==> src/rtl/cdb_pkg.sv <==
// Shared CDB types: result flag bundle, flag bit positions and the
// default per-channel latency table (ch0 int, ch1 ls, ch2 mult, ch3 div).
package cdb_pkg;

   typedef struct packed {
      logic store_pc;
      logic jalr;
      logic branch_taken;
      logic branch;
   } cdb_flags_t;

   localparam int FLAG_BRANCH   = 0;
   localparam int FLAG_TAKEN    = 1;
   localparam int FLAG_JALR     = 2;
   localparam int FLAG_STORE_PC = 3;

   localparam logic [15:0] CDB_CH_LAT_DEF = {4'd6, 4'd3, 4'd0, 4'd0};

endpackage

==> src/rtl/rr_arbiter.sv <==
// Rotating-priority arbiter: at most one grant per conflict class per
// cycle, with a pointer update when a class collision refused someone.
module rr_arbiter #(
   parameter int N     = 4,
   parameter int CLS_W = 4,
   parameter int PW    = $clog2(N)
) (
   input  logic [N-1:0]            req,
   input  logic [N-1:0][CLS_W-1:0] cls,
   input  logic [PW-1:0]           ptr,
   output logic [N-1:0]            gnt,
   output logic                    upd,
   output logic [PW-1:0]           ptr_nxt
);

   logic [2**CLS_W-1:0] taken;
   int                  idx;
   int                  first;

   always_comb begin
      gnt   = '0;
      taken = '0;
      upd   = 1'b0;
      first = -1;
      idx   = 0;
      for (int i = 0; i < N; i++) begin
         idx = int'(ptr) + i;
         if (idx >= N) idx = idx - N;
         if (req[idx]) begin
            if (taken[cls[idx]]) begin
               upd = 1'b1;
            end else begin
               gnt[idx]        = 1'b1;
               taken[cls[idx]] = 1'b1;
               if (first < 0) first = idx;
            end
         end
      end
      ptr_nxt = (first + 1 >= N) ? '0 : PW'(first + 1);
   end

endmodule

==> src/rtl/cdb_issue_arbiter.sv <==
// Issue arbiter for the common data bus: reserves future CDB slots per
// channel latency so results never collide, and drives the CDB from slot 0.
module cdb_issue_arbiter
   import cdb_pkg::*;
#(
   parameter int                     NUM_CH = 4,
   parameter int                     TAG_W  = 6,
   parameter int                     DATA_W = 32,
   parameter int                     LAT_W  = 4,
   parameter logic [NUM_CH*LAT_W-1:0] CH_LAT = CDB_CH_LAT_DEF,
   localparam int                    OW     = $clog2(NUM_CH)
) (
   input  logic                     clk,
   input  logic                     rst,
   input  logic [NUM_CH-1:0]        ch_req,
   output logic [NUM_CH-1:0]        ch_grant,
   input  logic [NUM_CH*TAG_W-1:0]  ch_tag,
   input  logic [NUM_CH*DATA_W-1:0] ch_data,
   input  logic [NUM_CH*4-1:0]      ch_flags,
   input  logic [NUM_CH-1:0]        ch_res_valid,
   output logic                     cdb_valid,
   output logic [TAG_W-1:0]         cdb_tag,
   output logic [DATA_W-1:0]        cdb_data,
   output cdb_flags_t               cdb_flags,
   output logic [OW-1:0]            cdb_owner,
   output logic                     sb_full
);

   localparam int MAX_LAT = 2**LAT_W - 1;

   // Latency fields are LAT_W wide, so no channel can exceed MAX_LAT.
   if (NUM_CH < 2 || NUM_CH > 8) begin : g_bad_num_ch
      $error("cdb_issue_arbiter: NUM_CH must be in 2..8");
   end

   logic [MAX_LAT:1]             occ_q, occ_d;
   logic [MAX_LAT:1][OW-1:0]     own_q, own_d;
   logic                         occ0_q, occ0_d;
   logic [OW-1:0]                own0_q, own0_d;
   logic [OW-1:0]                rr_q, rr_d;

   logic [MAX_LAT:0]             cur, claim;
   logic [MAX_LAT:0][OW-1:0]     claim_own;
   logic [NUM_CH-1:0][LAT_W-1:0] lat;
   logic [NUM_CH-1:0]            elig, gnt, gnt_v;
   logic                         upd;
   logic [OW-1:0]                ptr_nxt;
   logic                         s0_v;
   logic [OW-1:0]                s0_own;

   assign cur = {occ_q, occ0_q};

   always_comb begin
      lat  = '0;
      elig = '0;
      for (int c = 0; c < NUM_CH; c++) begin
         lat[c]  = CH_LAT[c*LAT_W +: LAT_W];
         elig[c] = ch_req[c] & ~cur[lat[c]];
      end
   end

   rr_arbiter #(
      .N     (NUM_CH),
      .CLS_W (LAT_W),
      .PW    (OW)
   ) u_arb (
      .req     (elig),
      .cls     (lat),
      .ptr     (rr_q),
      .gnt     (gnt),
      .upd     (upd),
      .ptr_nxt (ptr_nxt)
   );

   assign gnt_v    = gnt & {NUM_CH{rst}};
   assign ch_grant = gnt_v;
   assign sb_full  = rst & (&cur);

   always_comb begin
      claim     = '0;
      claim_own = '0;
      for (int c = 0; c < NUM_CH; c++) begin
         if (gnt_v[c]) begin
            claim[lat[c]]     = 1'b1;
            claim_own[lat[c]] = OW'(c);
         end
      end
   end

   // Reservations age one slot per cycle; slot 1 drains into slot 0.
   always_comb begin
      occ0_d = cur[1] | claim[1];
      own0_d = cur[1] ? own_q[1] : claim_own[1];
      occ_d  = '0;
      own_d  = '0;
      for (int k = 1; k < MAX_LAT; k++) begin
         occ_d[k] = cur[k+1] | claim[k+1];
         own_d[k] = cur[k+1] ? own_q[k+1] : claim_own[k+1];
      end
      occ_d[MAX_LAT] = claim[MAX_LAT];
      own_d[MAX_LAT] = claim_own[MAX_LAT];
      rr_d = upd ? ptr_nxt : rr_q;
   end

   always_ff @(posedge clk or negedge rst) begin
      if (!rst) begin
         occ_q  <= '0;
         own_q  <= '0;
         occ0_q <= 1'b0;
         own0_q <= '0;
         rr_q   <= '0;
      end else begin
         occ_q  <= occ_d;
         own_q  <= own_d;
         occ0_q <= occ0_d;
         own0_q <= own0_d;
         rr_q   <= rr_d;
      end
   end

   always_comb begin
      s0_v      = claim[0] | occ0_q;
      s0_own    = claim[0] ? claim_own[0] : own0_q;
      cdb_valid = 1'b0;
      cdb_tag   = '0;
      cdb_data  = '0;
      cdb_flags = '0;
      cdb_owner = '0;
      for (int c = 0; c < NUM_CH; c++) begin
         if (s0_v && s0_own == OW'(c)) begin
            cdb_valid              = ch_res_valid[c];
            cdb_tag                = ch_tag[c*TAG_W +: TAG_W];
            cdb_data               = ch_data[c*DATA_W +: DATA_W];
            cdb_flags.branch       = ch_flags[c*4 + FLAG_BRANCH];
            cdb_flags.branch_taken = ch_flags[c*4 + FLAG_TAKEN];
            cdb_flags.jalr         = ch_flags[c*4 + FLAG_JALR];
            cdb_flags.store_pc     = ch_flags[c*4 + FLAG_STORE_PC];
            cdb_owner              = OW'(c);
         end
      end
   end

endmodule
==> config.mk <==
export PLATFORM = ihp-sg13g2
export DESIGN_NAME = cdb_issue_arbiter
export DESIGN_NICKNAME = d
export VERILOG_FILES = /design/src/rtl/cdb_pkg.sv /design/src/rtl/rr_arbiter.sv /design/src/rtl/cdb_issue_arbiter.sv
export SDC_FILE = /design/constraint.sdc
export NUM_CORES = 1
export LEC_CHECK = 0
export BUFFER_PORTS_ARGS = -buffer_cell sg13g2_buf_2
export CAP_MARGIN = 20
export CORE_MARGIN = 20
export CORE_UTILIZATION = 49
export CTS_BUF_LIST = sg13g2_buf_8 sg13g2_buf_16
export DETAILED_ROUTE_END_ITERATION = 8
export PLACE_DENSITY = 0.84
export SLEW_MARGIN = 20
export SYNTH_ARGS = -nofsm -noshare
export SYNTH_HDL_FRONTEND = slang
export SYNTH_HIERARCHICAL = 1
export SYNTH_SLANG_ARGS = --single-unit
==> constraint.sdc <==
create_clock -name clk -period 3.4 [get_ports clk]
set_input_delay 0.51 -clock clk [delete_from_list [all_inputs] [get_ports clk]]
set_output_delay 0.51 -clock clk [all_outputs]
set_load 0.02 [all_outputs]
==> flow_summary.json, run 1 <==
{
  "outcome": "finished clean",
  "drv_cap": 0,
  "cp-endpoint": "cdb_data[19]",
  "cp_data_required_time_ns": 2.89,
  "worst_r2r_endpoint": "rr_q[1]",
  "power_leakage_nw": 266,
  "slew_viol_final": 0,
  "min_period_ns": 3.31,
  "synth_area_um2": 6510,
  "avgSynthCellArea_um2": 12.6,
  "synth_ff_type": "dfrbpq_1",
  "antenna_left": 0,
  "dieArea_um2": 24100,
  "crit_path_start_kind": "input pin",
  "rows": 29,
  "wire_per_inst_um": 27.9,
  "finalHoldViolCount": 0,
  "finalNetCount": 1040,
  "seq_area_um2": 686,
  "yosysWarnings": 4,
  "cp-startpoint": "ch_req[0]",
  "start_util": 0.517,
  "first_iter_violations": 568,
  "clkSinkCount": 14,
  "num_vias": 5270,
  "ys_seq_elements": 14,
  "r2r_setup_slack_ns": 1.22,
  "numCtsBuffers": 3,
  "worst_hold_slack_ns": 0.197,
  "power_mw": 2.72,
  "drive_above_1_share": 0.322,
  "slowest_delay_ns": 0.29,
  "clkTransAtPathRegs_ns": 0.03,
  "min_delay_path_depth": 0,
  "vias_per_cell": 6.13,
  "cts_buffer_depth": 2,
  "cp_common_cell": "o21ai_1",
  "syn_inst": 518,
  "fillers": 624,
  "grt-ovfl-total": 0,
  "ys_seq_area_frac": 0.105,
  "critPathKind": "in2out",
  "post-route-period-util": 0.973,
  "peakVddDrop_uv": 4170,
  "r2r_cells": 13,
  "cts_tree": "done",
  "crit_slowest_cell": "mux4_1",
  "cts_hold_buf": 0,
  "setup_violations": 0,
  "synth_top_area_share": 0.134,
  "dr.pass1.iters": 5,
  "fmax_mhz": 302,
  "track_usage": 0.125,
  "wl_um": 24000,
  "antenna_cells": 0,
  "power.density_nw_per_um2": 291,
  "worst_hold_path_type": "reg2reg",
  "synth_top_area_cell": "nand3_1",
  "yosysMostFrequentCell": "nand3_1",
  "crit_path_end_kind": "output port",
  "fin_skew_ns": 0.000586,
  "core-area_um2": 12600,
  "cts_max_level": 1,
  "root_buffer": "buf_8",
  "grt_pass1_vias": 4838,
  "taps": 0,
  "max_slew_margin": 0.883,
  "final_util": 0.743,
  "drc_errors": 0,
  "die_h_um": 155,
  "area_growth_pct": 43.6,
  "port_buffers": 226,
  "grt_max_degree": 12,
  "path_max_fanout": 8,
  "insertion_delay_ns": 0.13,
  "grt_pass1_wl_um": 34500,
  "arrival_ns": 2.80,
  "crit-reg2reg-launch": "rr_q[1]",
  "multiInputGateArea_um2": 5200,
  "gp_congestion": 0.677,
  "synth_common_cells": "nand3_1, o21ai_1, nand2_1, mux2_1, nor2_1",
  "drv_fanout": 0,
  "ys_top_cells_by_area": "nand3_1, mux2_1, mux4_1, dfrbpq_1, o21ai_1",
  "chipWidth_um": 155,
  "pin_count": 228,
  "worstPathCellList": "buf_2, nor2b_2, mux4_1, nand3b_1, nor2_1, or4_1, a21oi_1, o21ai_1, a22oi_1, nor2_2, o21ai_1, nand2_1, inv_1, buf_1, o21ai_1, nand3_1, buf_2",
  "yosysUniqueCellTypes": 39,
  "worstMarginPinSlew_ns": 0.293,
  "antenna_found_initial": 0,
  "dp_hpwl_um": 20900
}
metal layers:
metal | vias to the layer above | GRT usage | wire length (µm)
Metal3 | 345 | 0.194 | 10400
Metal2 | 2367 | 0.319 | 11800
Metal1 | 2540 | - | -
Metal4 | 18 | 0.00499 | 1720
Metal5 | - | 0 | 86
kinds of logic after synthesis:
group	count (synthesis)	share of synthesized area
simple gates	293	0.408
other cells	2	0.00223
xor+xnor	5	0.0112
flops	14	0.105
buf+inv	52	0.0984
mux	66	0.245
compound gates	86	0.130
worst min path at each step:
stage | from | endpoint | slack, ns
after floorplan | occ_q[4] | occ_q[3] | 0.18
after global placement | occ_q[4] | occ_q[3] | 0.19
after detailed placement | own_q[8] | occ_q[4] | 0.19
after CTS | occ_q[4] | occ_q[3] | 0.20
after global routing | occ_q[4] | occ_q[3] | 0.20
final | occ_q[4] | occ_q[3] | 0.20
worst max-delay path: cells and delay by family:
family / cells / cell delay [ns]
AO/OA/AOI/OAI: 5 / 0.62
buffers and inverters: 4 / 0.49
multiplexers: 1 / 0.29
AND/OR/NAND/NOR: 7 / 0.88
stage by stage:
step | instances | area (µm²) | TNS [ns] | worst slack, ns
CTS | 845 | 9160 | 0 | 0.0164
global placement | 837 | 9050 | 0 | 0.153
floorplan | 585 | 6990 | 0 | 0.333
detailed placement | 837 | 9050 | 0 | 0.00206
finish | 860 | 9340 | 0 | 0.0929
global route | 860 | 9340 | -0.0410 | -0.0202
layout by cell type, fill, tap and decap left out, types with 8 or more instances in the layout:
cell type  count
nand2_1       58
nor2b_1        8
inv_1          8
nand3b_1      11
dfrbpq_1      14
a21oi_1        8
buf_2        241
nand3_1       96
mux4_1        20
buf_4          9
nor3_1        20
tielo         53
nor2_1        26
tiehi         16
nand2b_1      15
mux2_1        46
and2_1        12
o21ai_1       63
buf_1         61
sequential cells by signal, indices dropped and copies added (netlist names):
signal and count:
own_q 5, occ_q 4, own0_q 2, rr_q 2, occ0_q 1
report_power, final:
part	internal, mW	switching, mW
Combinational	1.02	1.26
Clock	0.0651	0.0362
Sequential	0.309	0.0266
area by class of cell:
type	instances	area share
Multi-Input combinational cell	450	0.556
Sequential cell	14	0.0734
Clock buffer	3	0.00757
Tie cell	69	0.0536
Inverter	10	0.00621
Timing Repair Buffer	314	0.303
timing repair:
item / in CTS / in global routing
setup endpoints to repair: 2 / 43
pin swaps: 0 / 7
setup buffers: 5 / 15
resized for setup: 0 / 22
No activity file was read; power rests on OpenSTA's default activity.
==> run 2, diff against run 1 <==
--- a/config.mk
+++ b/config.mk
@@ -12,6 +12,7 @@
 export CTS_BUF_LIST = sg13g2_buf_8 sg13g2_buf_16
 export DETAILED_ROUTE_END_ITERATION = 8
 export PLACE_DENSITY = 0.84
+export SETUP_SLACK_MARGIN = 0.15
 export SLEW_MARGIN = 20
 export SYNTH_ARGS = -nofsm -noshare
 export SYNTH_HDL_FRONTEND = slang
==> run 2 against run 1 <==
Final cell count increased by 3.3%. Sequential share of layout area decreased by 0.44 points. Design area up 6.6%. Hold slack got worse by 0.00058 ns. Sequential cell count unchanged. Die area is the same. Global-route usage increased by 0.079 points. Largest power group unchanged. Highest routed layer unchanged.
==> flow_summary.json, run 2 (same netlist as run 1, synthesis figures left out) <==
{
  "outcome": "finished clean",
  "dp_hpwl_um": 20900,
  "max_slew_margin": 0.882,
  "insertion_delay_ns": 0.13,
  "slew_viol_final": 0,
  "largest-register": "own_q",
  "fin_skew_ns": 0.000935,
  "power.clock.fraction": 0.035,
  "grt-ovfl-total": 0,
  "final_util": 0.792,
  "path_max_fanout": 8,
  "chipWidth_um": 155,
  "track_usage": 0.126,
  "port_buffers": 226,
  "largest_reg_flops": 5,
  "num_vias": 5622,
  "fmax_mhz": 308,
  "swShare": 0.483,
  "die_h_um": 155,
  "rows": 29,
  "worstMarginPinSlew_ns": 0.296,
  "min_period_ns": 3.25,
  "antenna_cells": 0,
  "pin_count": 228,
  "arrival_ns": 2.74,
  "core-area_um2": 12600,
  "power_leakage_nw": 251,
  "clkTransAtPathRegs_ns": 0.03,
  "finalHoldViolCount": 0,
  "switchingPower_mw": 1.41,
  "final_cell_mix": "buf_2, nand3_1, buf_1",
  "peakVddDrop_uv": 5710,
  "post-route-period-util": 0.955,
  "gp_congestion": 0.677,
  "grt_pass1_vias": 4917,
  "cts_max_level": 1,
  "grt_pass1_wl_um": 34700,
  "setup_violations": 0,
  "taps": 0,
  "finalNetCount": 1068,
  "cts_tree": "done",
  "start_util": 0.517,
  "antenna_left": 0,
  "p_int_mw": 1.51,
  "drv_fanout": 0,
  "combinationalPowerShare": 0.849,
  "crit_path_end_kind": "output port",
  "wire_per_inst_um": 29.0,
  "numCtsBuffers": 3,
  "dr.pass1.iters": 5,
  "drc_errors": 0,
  "power.density_nw_per_um2": 293,
  "reg_top3": "own_q x5, occ_q x4",
  "crit_path_start_kind": "input pin",
  "antenna_found_initial": 0,
  "cts_hold_buf": 0,
  "critPathKind": "in2out",
  "power_frac_seq": 0.117,
  "worst_hold_path_type": "reg2reg",
  "final_common_cell": "buf_2",
  "drv_cap": 0,
  "wl_um": 25700,
  "first_iter_violations": 675,
  "fin_tns_setup_ns": 0,
  "drive_above_1_share": 0.358,
  "rsz0062_at_grt": "yes",
  "dieArea_um2": 24100,
  "root_buffer": "buf_8",
  "cts_buffer_depth": 2,
  "clkSinkCount": 14,
  "grt_max_degree": 12,
  "vias_per_cell": 6.33,
  "area_growth_pct": 53.0,
  "cp_data_required_time_ns": 2.89
}
run 2: cell types whose count changed in the layout (fill, tap and decap cells not counted), sizes merged:
cell	delta
buf	+28
run 2: final cells by class:
class	instances	area [µm²]
fill	537	2620
sequential	14	688
clock buffer	3	70.8
timing repair buffer	342	3330
inverter	10	63.5
multi-input combinational	450	5300
tie	69	501
run 2: what timing repair did:
item                                    CTS  global route
resized for setup                        10            79
setup buffers                            21            27
endpoints found under the setup margin   41            46
pin swaps                                 4            28
run 2: critical path, cell delays in order:
cell and delay, ns:
buf_2 0.05, nor2b_2 0.14, mux4_1 0.24, nand2b_1 0.14, nor3_1 0.20, or4_1 0.15, a21oi_1 0.07, o21ai_1 0.13
a22oi_1 0.13, buf_2 0.11, nor2_2 0.06, o21ai_1 0.10, nand2_2 0.07, buf_4 0.12, buf_1 0.16, nand3_1 0.14
nand3_1 0.09, buf_2 0.12
run 2: through the flow:
step,setup WS (ns),hold WS [ns],instances,instance area (µm²),power [mW]
2_1_floorplan,0.333,0.184,585,6990,1.93
3_3_place_gp,0.153,0.188,837,9050,2.40
3_5_place_dp,0.00206,0.186,837,9050,2.45
4_1_cts,0.141,0.199,861,9310,2.65
5_1_grt,0.0464,0.202,888,9960,3.07
6_report,0.154,0.196,888,9960,2.92
run 2: per-layer routing:
layer | part of all wire | wire, µm | track usage | vias up
Metal1 | - | - | - | 2597
Metal2 | 0.48 | 12400 | 0.321 | 2546
Metal3 | 0.43 | 10900 | 0.195 | 465
Metal4 | 0.091 | 2350 | 0.00537 | 14
Metal5 | 0.0019 | 48 | 0 | -
run 2: path summary, 6_finish.rpt:
check / start / slack [ns] / cells after the start / to
max: ch_req[2] / 0.15 / 18 / cdb_data[30]
min: occ_q[4] / 0.20 / 0 / occ_q[3]
max reg2reg: rr_q[1] / 0.88 / 20 / rr_q[1]
min reg2reg: occ_q[4] / 0.20 / 0 / occ_q[3]
max in group asynchronous: rst / 2.30 / 3 / occ_q[4]
min in group asynchronous: rst / 0.61 / 1 / rr_q[1]
run 2: power groups by stage:
stage	logic, mW	registers (mW)	clock network [mW]
2_1_floorplan	1.59	0.331	0
3_3_place_gp	2.07	0.334	0
3_5_place_dp	2.11	0.336	0
4_1_cts	2.21	0.336	0.101
5_1_grt	2.62	0.345	0.108
6_report	2.47	0.341	0.101
